--- src/rtl/pulse_stretcher.sv ---
// Pulse stretcher: synchronizes an asynchronous trigger and emits a clean pulse with
// programmable delay and width. Optional retriggering in ACTIVE under `PS_RETRIGGER_EN.
module pulse_stretcher #(
    parameter int unsigned SYNC_STAGES = 2
) (
    input  logic        clk,
    input  logic        rst,
    input  logic        pulse_reg,
    input  logic [15:0] config_reg,
    output logic        pulse_out
);

    typedef enum logic [1:0] {
        IDLE   = 2'd0,
        DELAY  = 2'd1,
        ACTIVE = 2'd2
    } state_t;

    state_t state, state_next;

    logic [SYNC_STAGES-1:0] sync_q;
    logic                   sync_level;
    logic                   edge_q;
    logic                   trigger;

    logic [7:0] cfg_delay, cfg_width;
    logic [7:0] delay_lat, delay_lat_next;
    logic [7:0] width_lat, width_lat_next;
    logic [7:0] delay_cnt, delay_cnt_next;
    logic [7:0] width_cnt, width_cnt_next;
    logic       pulse_next;

    assign cfg_width = config_reg[7:0];
    assign cfg_delay = config_reg[15:8];

    always_ff @(posedge clk or negedge rst) begin
        if (!rst) begin
            sync_q <= '0;
            edge_q <= 1'b0;
        end else begin
            sync_q <= {sync_q[SYNC_STAGES-2:0], pulse_reg};
            edge_q <= sync_level;
        end
    end

    assign sync_level = sync_q[SYNC_STAGES-1];
    assign trigger    = sync_level & ~edge_q;

    // Counters start at 1 on entry so an equality compare against the latched value
    // ends the phase after exactly that many cycles; the compare also stops them at 255.
    always_comb begin
        state_next     = state;
        delay_lat_next = delay_lat;
        width_lat_next = width_lat;
        delay_cnt_next = delay_cnt;
        width_cnt_next = width_cnt;
        pulse_next     = 1'b0;

        case (state)
            IDLE: begin
                if (trigger) begin
                    delay_lat_next = cfg_delay;
                    width_lat_next = cfg_width;
                    if (cfg_width != 8'd0) begin
                        if (cfg_delay == 8'd0) begin
                            state_next     = ACTIVE;
                            width_cnt_next = 8'd1;
                            pulse_next     = 1'b1;
                        end else begin
                            state_next     = DELAY;
                            delay_cnt_next = 8'd1;
                        end
                    end
                end
            end

            DELAY: begin
                if (delay_cnt == delay_lat) begin
                    state_next     = ACTIVE;
                    width_cnt_next = 8'd1;
                    pulse_next     = 1'b1;
                end else begin
                    delay_cnt_next = delay_cnt + 8'd1;
                end
            end

            ACTIVE: begin
                pulse_next = 1'b1;
                if (width_cnt == width_lat) begin
                    state_next = IDLE;
                    pulse_next = 1'b0;
`ifdef PS_RETRIGGER_EN
                end else if (trigger && (cfg_width != 8'd0)) begin
                    delay_lat_next = cfg_delay;
                    width_lat_next = cfg_width;
                    width_cnt_next = 8'd1;
`endif
                end else begin
                    width_cnt_next = width_cnt + 8'd1;
                end
            end

            default: begin
                state_next = IDLE;
            end
        endcase
    end

    always_ff @(posedge clk or negedge rst) begin
        if (!rst) begin
            state     <= IDLE;
            delay_lat <= 8'd0;
            width_lat <= 8'd0;
            delay_cnt <= 8'd0;
            width_cnt <= 8'd0;
            pulse_out <= 1'b0;
        end else begin
            state     <= state_next;
            delay_lat <= delay_lat_next;
            width_lat <= width_lat_next;
            delay_cnt <= delay_cnt_next;
            width_cnt <= width_cnt_next;
            pulse_out <= pulse_next;
        end
    end

endmodule

--- config.mk ---
export PLATFORM = ihp-sg13g2
export DESIGN_NAME = pulse_stretcher
export DESIGN_NICKNAME = d
export VERILOG_FILES = /design/src/rtl/pulse_stretcher.sv
export SDC_FILE = /design/constraint.sdc
export NUM_CORES = 1
export LEC_CHECK = 0
export BUFFER_PORTS_ARGS = -buffer_cell sg13g2_buf_4
export CAP_MARGIN = 20
export CORE_MARGIN = 22
export CORE_UTILIZATION = 62
export CTS_CLUSTER_DIAMETER = 120
export DETAILED_ROUTE_END_ITERATION = 8
export PLACE_DENSITY = 0.86
export SETUP_SLACK_MARGIN = 0.15
export SYNTH_ARGS = -nofsm -noshare
export SYNTH_HDL_FRONTEND = slang
export SYNTH_SLANG_ARGS = --single-unit
export TNS_END_PERCENT = 100
--- constraint.sdc ---
create_clock -name clk -period 2.45 [get_ports clk]
set_input_delay 0.1225 -clock clk [delete_from_list [all_inputs] [get_ports clk]]
set_output_delay 0.1225 -clock clk [all_outputs]
set_load 0.01 [all_outputs]
# Word level (Yosys, flattened, before mapping)

Cells that the tools add are included.

Flip-flop bits (word level): 38
Input port bits: 19
Output and inout bits: 1
Logic and storage cells: 56

Add/sub/neg operators: 2
Equal/unequal tests: 12
Multiplexer cells: 23
Bitwise logic cells: 2
Reductions and logical operators: 9

Operators with widths:

| kind                                           | count |
|---|---|
| 2-to-1 mux 8 bit                               | 9 |
| one-hot mux 8 bit (3 select lines)             | 1 |
| adder 8 x 1 -> 8 bit (second input constant)   | 2 |
| == test 8 bit                                  | 2 |
| != test 2 bit (second input constant)          | 8 |
| one-hot mux 8 bit (2 select lines)             | 1 |
| 2-to-1 mux 2 bit                               | 5 |
| zero test 8 bit                                | 1 |
| nonzero test 8 bit                             | 1 |
| one-hot mux 2 bit (3 select lines)             | 1 |
| AND reduction 6 bit                            | 1 |
| 2-to-1 mux 1 bit                               | 5 |
| AND reduction 5 bit                            | 1 |
| AND reduction 4 bit                            | 1 |
| one-hot mux 1 bit (3 select lines)             | 1 |
| nonzero test 3 bit                             | 1 |
| == test 2 x 1 -> 1 bit (second input constant) | 1 |
| == test 2 bit (second input constant)          | 1 |
| zero test 2 bit                                | 1 |
| AND reduction 2 bit                            | 1 |
| nonzero test 2 bit                             | 1 |
| AND 1 bit                                      | 1 |
| inverter 1 bit                                 | 1 |

# Longest topological paths before layout

Gate-level depths: netlist of run 1.

Depth in word-level cells: 5
Mapped depth: 7

# Worst setup path after synthesis of run 1

No wires, ideal clock.

Path kind: reg2reg
Start point: reg delay_cnt[0]
End point: reg width_cnt[0]
Arrival time: 1017 ps
Required time: 2332 ps
Slack: 1315 ps
Stages on the path, launching flop included: 8
Clock period less this slack: 1135 ps
Cell sequence: dfrbpq_1 -> buf_8 -> xor2_1 -> nor4_2 -> a21oi_2 -> a221oi_1 -> buf_4 -> mux2_1

Cells in the longest elaborated chain, start to end: 3

Ends and longest elaborated chain:

| what                                 | RTL line | source |
|---|---|---|
| start, declared                      | 29       | `logic [7:0] delay_cnt, delay_cnt_next;` |
| start signal, assigned               | 121      | `delay_cnt <= delay_cnt_next;` |
| == test 8 bit                        | 78       | `if (delay_cnt == delay_lat) begin` |
| != test 2 bit (no source line)       | n/a      |  |
| AND reduction 6 bit (no source line) | n/a      |  |
| end signal, assigned                 | 122      | `width_cnt <= width_cnt_next;` |
| end, declared                        | 30       | `logic [7:0] width_cnt, width_cnt_next;` |

Every way passes these cells.
A chain may end at the register's enable or synchronous reset.

# Worst setup path after layout of run 1

Start point: reg width_cnt[0]
End point: reg width_cnt[1]

Cells in the longest elaborated chain, start to end: 3

Ends and longest elaborated chain:

| what                                                                             | RTL line |
|---|---|
| adder 8 x 1 -> 8 bit / == test 8 bit (equally long branches)                     | 99, 89 |
| 2-to-1 mux 8 bit / != test 2 bit (equally long branches)                         | n/a |
| one-hot mux 8 bit (3 select lines) / AND reduction 6 bit (equally long branches) | n/a |

Parallel ways exist; a longest one is shown, timed or not. The select of a mux whose other input is x is not followed.

==> impl_metrics.yaml, run 1 <==
run_status:
  status: "complete, no violations"
worst_setup_path:
  arrival_ps: 1390
  reg2reg_to: "width_cnt[1]"
  critPathLaunchType: "register"
  reg2reg_slack_ps: 1140
  r2r_start: "width_cnt[0]"
  ff2ff_path_depth: 6
  end_kind: "register"
  worstSetupPathType: "reg2reg"
  worstPathMaxFanout: 8
  cp.required_ps: 2530
timing:
  finalSetupViolations: 0
  rsz0062_at_grt: "false"
  drv_fanout: 0
  maxSlewViolCount: 0
  finalSetupTns_ps: 0
  worstMarginPinSlew_ps: 224
  max_freq_ghz: 0.762
  fin_crit_sh_pct: 53.5
  fin_crit_ps: 1310
  skew_ps: 5.43
  relSlewSlack_pct: 91.1
  hold_viol: 0
die:
  tap_cells: 0
  io_pins: 20
  die-area_um2: 14100
  core_um2: 5340
  chipHeight_um: 119
  start_util_pct: 65.0
  rows: 19
  chipWidth_um: 119
global_route:
  grtUsagemetal4_pct: 0.475
  first_global_vias: 1523
  grt_use_metal3_pct: 8.41
  overflow: 0
  grt_antenna_before_repair: 0
  top_usage_layer: "Metal2"
  metal2_usage_pct: 16.2
  grt_pass1_wl_um: 9320
  grt_util_all_layers_pct: 6.01
  grt_max_degree: 9
clock_network:
  clockBufferDepth: 2
  worstSkewPairLatency_ps: 220
  post_cts_resized: 0
  cts.sinks: 38
  clk_pin_slew_ps: 40
  cts_tree: "built"
  cts-root-buf: "buf_4"
  ctsHtreeMaxLevel: 3
  cts_setup_buffers: 0
  cts_buffers: 9
routing:
  drt_iter0_drc: 106
  routedWlPerCell_um: 26.3
  vias_per_cell: 6.89
  drtAntennaViolNets: 0
  route.detailed.drc: 0
  dr_total_vias: 1502
  drt-pass1-iter-count: 4
  wl_um: 5730
finish:
  final_cells: 218
  n_fill_cell: 218
  finish.net_count: 237
  drive_gt1_share_pct: 17.0
  syn_to_final_growth_pct: 12.8
  final_common_cell: "dfrbpq_1"
  layout_common_cells: "dfrbpq_1, buf_4, inv_1, mux2_1, xor2_1"
  diodes: 0
yosys:
  syn_nets: 201
  synth_top_area_cell: "dfrbpq_1"
  synthDistinctLibCells: 30
  syn_avg_cell_area_um2: 19.1
  yosysWarnings: 1
  yosysTopAreaCellShare_pct: 53.6
  synthCells: 182
  ys_seq_area_share_pct: 53.6
  mappedNetlistArea_um2: 3470
  synth_area_leaders: "dfrbpq_1, mux2_1, xor2_1"
  synth-seq-cells: 38
worst_hold_path:
  hold_end: "width_lat[0]"
  min_path_type: "in2reg"
  hold_depth: 2
  min_from: "config_reg[0]"
place:
  dp_cells: 206
  dp_hpwl_um: 4510
  place_congestion: 0.497
  portBuffers: 19
power:
  vdd_drop_max_v: 0.00485
  power_density_nw_per_um2: 552
  p_leak_nw: 118
run:
  cap_violations: 0
-- power by group --
group          internal (mW)  switching (mW)
Sequential              1.18           0.167
Clock                  0.137           0.137
Combinational          0.282           0.266
Total                   1.59           0.570
-- stage by stage --
step / utilization, % / hold WS, ps / area [µm²] / power (mW) / worst slack (ps)
after floorplan: - / 155 / 3470 / 1.74 / 1310
after global placement: 70.4 / 185 / 3760 / 1.84 / 1210
after detailed placement: 70.4 / 190 / 3760 / 1.89 / 1150
after CTS: 73.4 / 86.0 / 3920 / 2.17 / 1130
after global routing: 73.4 / 71.4 / 3920 / 2.27 / 1010
final: 73.4 / 91.7 / 3920 / 2.16 / 1140
-- state kept, by name, summed over array words and instances (netlist names) --
| signal | count |
|---|---|
| pulse_out | 1 |
| state | 2 |
| delay_lat | 8 |
| edge_q | 1 |
| width_lat | 8 |
| sync_q | 2 |
| width_cnt | 8 |
| delay_cnt | 8 |
-- routing by layer --
metal | wire [µm] | vias to the layer above
Metal2 | 3040 | 681
Metal5 | 0 | -
Metal4 | 406 | 0
Metal1 | - | 744
Metal3 | 2290 | 77
-- cell usage after synthesis, drive strengths merged --
cell type and n:
nor3 2, nor2b 4, a21o 2, and3 1
mux2 18, o21ai 10, a21oi 12, or2 4
nand2b 3, a22oi 11, nor4 8, and2 2
nand3 7, a221oi 2, nor2 13, nand4 2
and4 2, dfrbpq 38, nand2 4, buf 5
inv 16, xor2 16
-- logic make-up after synthesis --
logic type | count (synthesis) | share of synthesized area (%)
buf+inv | 21 | 4.23
xor+xnor | 16 | 6.68
simple gates | 52 | 15.1
compound gates | 37 | 11.0
mux | 18 | 9.40
flops | 38 | 53.6
-- worst max path at each step --
stage	cells past startpoint	end	slack, ps	startpoint
final	6	width_cnt[1]	1140	width_cnt[0]
after global routing	6	width_cnt[1]	1010	width_cnt[0]
after CTS	6	width_cnt[1]	1130	width_cnt[0]
after detailed placement	6	width_cnt[1]	1150	width_cnt[0]
after global placement	7	width_cnt[0]	1210	config_reg[10]
after floorplan	7	width_cnt[0]	1310	delay_cnt[0]
-- critical path: stages (launching register included) --
cell      delay [ps]
dfrbpq_1         250
xor2_1           130
nor4_1           220
a21o_2           190
a221oi_1          80
buf_1            160
o21ai_1          130
-- timing repair --
| action | 4_1_cts | 5_1_grt |
|---|---|---|
| hold buffers | 1 | 0 |
| endpoints found under the setup margin | 0 | 0 |
| hold endpoints to repair | 1 | 0 |
-- final cells by class --
| type | instances | area, µm² | area share [%] |
|---|---|---|---|
| inverters | 16 | 87.1 | 2.22 |
| clock buffers | 9 | 131 | 3.33 |
| repair buffers | 30 | 365 | 9.30 |
| multi-input cells | 123 | 1470 | 37.4 |
| flip-flops and latches | 38 | 1860 | 47.5 |
| clock inverters | 2 | 10.9 | 0.278 |
(Power assumes the default switching activity.)
==> inputs of run 2 (changes only) <==
--- a/config.mk
+++ b/config.mk
@@ -5,13 +5,14 @@
 export SDC_FILE = /design/constraint.sdc
 export NUM_CORES = 1
 export LEC_CHECK = 0
+export ABC_AREA = 1
 export BUFFER_PORTS_ARGS = -buffer_cell sg13g2_buf_4
 export CAP_MARGIN = 20
 export CORE_MARGIN = 22
-export CORE_UTILIZATION = 62
+export CORE_UTILIZATION = 59
 export CTS_CLUSTER_DIAMETER = 120
 export DETAILED_ROUTE_END_ITERATION = 8
-export PLACE_DENSITY = 0.86
+export PLACE_DENSITY = 0.82
 export SETUP_SLACK_MARGIN = 0.15
 export SYNTH_ARGS = -nofsm -noshare
 export SYNTH_HDL_FRONTEND = slang
==> constraint.sdc (replaced) <==
create_clock -name clk -period 1.25 [get_ports clk]
set_input_delay 0.0625 -clock clk [delete_from_list [all_inputs] [get_ports clk]]
set_output_delay 0.0625 -clock clk [all_outputs]
set_load 0.01 [all_outputs]
==> run 2 against run 1 <==
  * Die area increased by 7.2%
  * Wire length increased by 7.7%
  * Combinational power decreased by 85%
  * Core utilization increased by 0.097 points
  * Sequential share of layout area decreased by 4.2 points
  * Largest power group unchanged
==> impl_metrics.yaml, run 2 <==
timing:
  relSlewSlack_pct: 89.2
  fin_crit_ps: 1070
  worstMarginPinSlew_ps: 271
  finalSetupTns_ps: 0
  fin_crit_sh_pct: 85.7
  finalSetupViolations: 0
  max_freq_ghz: 0.934
  skew_ps: 4.73
  rsz0062_at_grt: "true"
  maxSlewViolCount: 0
  hold_viol: 0
  drv_fanout: 0
yosys:
  yosysTopAreaCellShare_pct: 50.4
  syn_nets: 262
  synthDistinctLibCells: 22
  syn_avg_cell_area_um2: 15.2
  ys_seq_area_share_pct: 50.4
  mappedNetlistArea_um2: 3690
  synth_common_cells: "nand2_1, dfrbpq_1, nor2_1"
  synthCells: 243
  post-synth-top-count-cell: "nand2_1"
  synth_top_area_cell: "dfrbpq_1"
  yosysWarnings: 1
  synth-seq-cells: 38
  synth_area_leaders: "dfrbpq_1, nand2_1, xnor2_1"
  ys.flop_type: "dfrbpq_1"
die:
  rows: 20
  chipHeight_um: 123
  chipWidth_um: 123
  tap_cells: 0
  start_util_pct: 62.0
  core_um2: 5950
  io_pins: 20
  die-area_um2: 15200
finish:
  n_fill_cell: 280
  fin_util_pct: 73.5
  final_common_cell: "nand2_1"
  syn_to_final_growth_pct: 18.5
  final_cells: 299
  drive_gt1_share_pct: 23.7
  layout_common_cells: "nand2_1, buf_4, nor2_1"
  finish.net_count: 318
  fin_area_um2: 4370
  diodes: 0
worst_setup_path:
  path_cells: "nand3_1 -> nor4_1 -> nand3_1 -> nand2_1 -> nor2_1 -> nand2_1 -> nand2_1"
  cp_slowest_cell: "nor4_1"
  slowest_delay_ps: 250
  arrival_ps: 1170
  crit_path_frequent_cell: "nand2_1"
  cp.required_ps: 1350
  end_kind: "register"
  critPathLaunchType: "register"
  worstSetupPathType: "reg2reg"
  worstPathMaxFanout: 5
clock_network:
  worstSkewPairLatency_ps: 220
  cts_tree: "built"
  cts.sinks: 38
  clk_pin_slew_ps: 40
  cts-root-buf: "buf_4"
  ctsHtreeMaxLevel: 3
  cts_buffers: 9
  clockBufferDepth: 2
global_route:
  grt_util_all_layers_pct: 5.55
  grt_antenna_before_repair: 0
  grt_max_degree: 9
  grt_pass1_wl_um: 9520
  first_global_vias: 1663
  overflow: 0
power:
  vdd_drop_max_v: 0.00415
  p_leak_nw: 123
  power_density_nw_per_um2: 508
  power_mw: 2.22
place:
  dp_hpwl_um: 4500
  postPlaceCellArea_um2: 4030
  portBuffers: 19
  place_congestion: 0.512
  dp_cells: 270
routing:
  wl_um: 6180
  drt_iter0_drc: 81
  drt-pass1-iter-count: 4
  drtAntennaViolNets: 0
  dr_total_vias: 1719
  route.detailed.drc: 0
  routedWlPerCell_um: 20.7
  vias_per_cell: 5.75
worst_hold_path:
  min_path_type: "in2reg"
run_status:
  status: "complete, no violations"
run:
  cap_violations: 0
-- run 2: final cells by class --
type	instances	area [µm²]	share of cell area [%]
clock buffers	9	131	2.99
clock inverters	2	10.9	0.249
inverters	24	134	3.07
multi-input cells	179	1710	39.1
flip-flops and latches	38	1890	43.2
repair buffers	47	497	11.4
-- run 2: per-layer routing --
layer	track usage, %	up-vias	wire (µm)	share of wire, %
Metal4	0	0	270	4.4
Metal2	13.5	756	3010	49
Metal5	0	-	0	0
Metal1	-	911	-	-
Metal3	9.20	52	2900	47
-- run 2: kinds of logic (layout without fill, tap and decap cells) --
group / Yosys count / in the layout / synth area share, %
simple gates: 141 / 141 / 31.1
flops: 38 / 38 / 50.4
buf+inv: 26 / 82 / 4.03
xor+xnor: 16 / 16 / 6.29
compound gates: 12 / 12 / 3.24
mux: 10 / 10 / 4.92
-- run 2: stage by stage --
| stage | setup slack, ps | hold WS (ps) |
|---|---|---|
| 6_report | 179 | 32.2 |
| 5_1_grt | 93.5 | 15.7 |
| 4_1_cts | 145 | 23.0 |
| 3_5_place_dp | 153 | 155 |
| 3_3_place_gp | 183 | 155 |
| 2_1_floorplan | 300 | 94.7 |
-- run 2: what timing repair did --
item                                    CTS  global route
setup buffers                             0            17
endpoints found under the hold margin     1             0
pin swaps                                 0             8
endpoints found under the setup margin   12            26
gates resized for setup                   4            20
hold buffers                              1             0
-- run 2: worst paths after layout --
check	start	endpoint	slack [ps]	cells after the start
worst max-delay path	width_cnt[0]	width_cnt[7]	180	7
worst min register to register	sync_q[0]	sync_q[1]	200	0
worst max register to register	width_cnt[0]	width_cnt[7]	180	7
worst min-delay path	config_reg[8]	delay_lat[0]	30	3
max in group asynchronous	rst	delay_cnt[7]	830	3
min in group asynchronous	rst	width_lat[4]	60	1
-- run 2: critical path, delay by kind of cell (launching register included) --
kind	cells	cell delay, ps
and+or+nand+nor	7	740
DFF	1	220
-- run 2: report_power, final --
part	internal, mW	total (mW)	switching (mW)
logic	0.0489	0.0842	0.0354
clock network	0.268	0.527	0.259
registers	1.60	1.61	0.00758
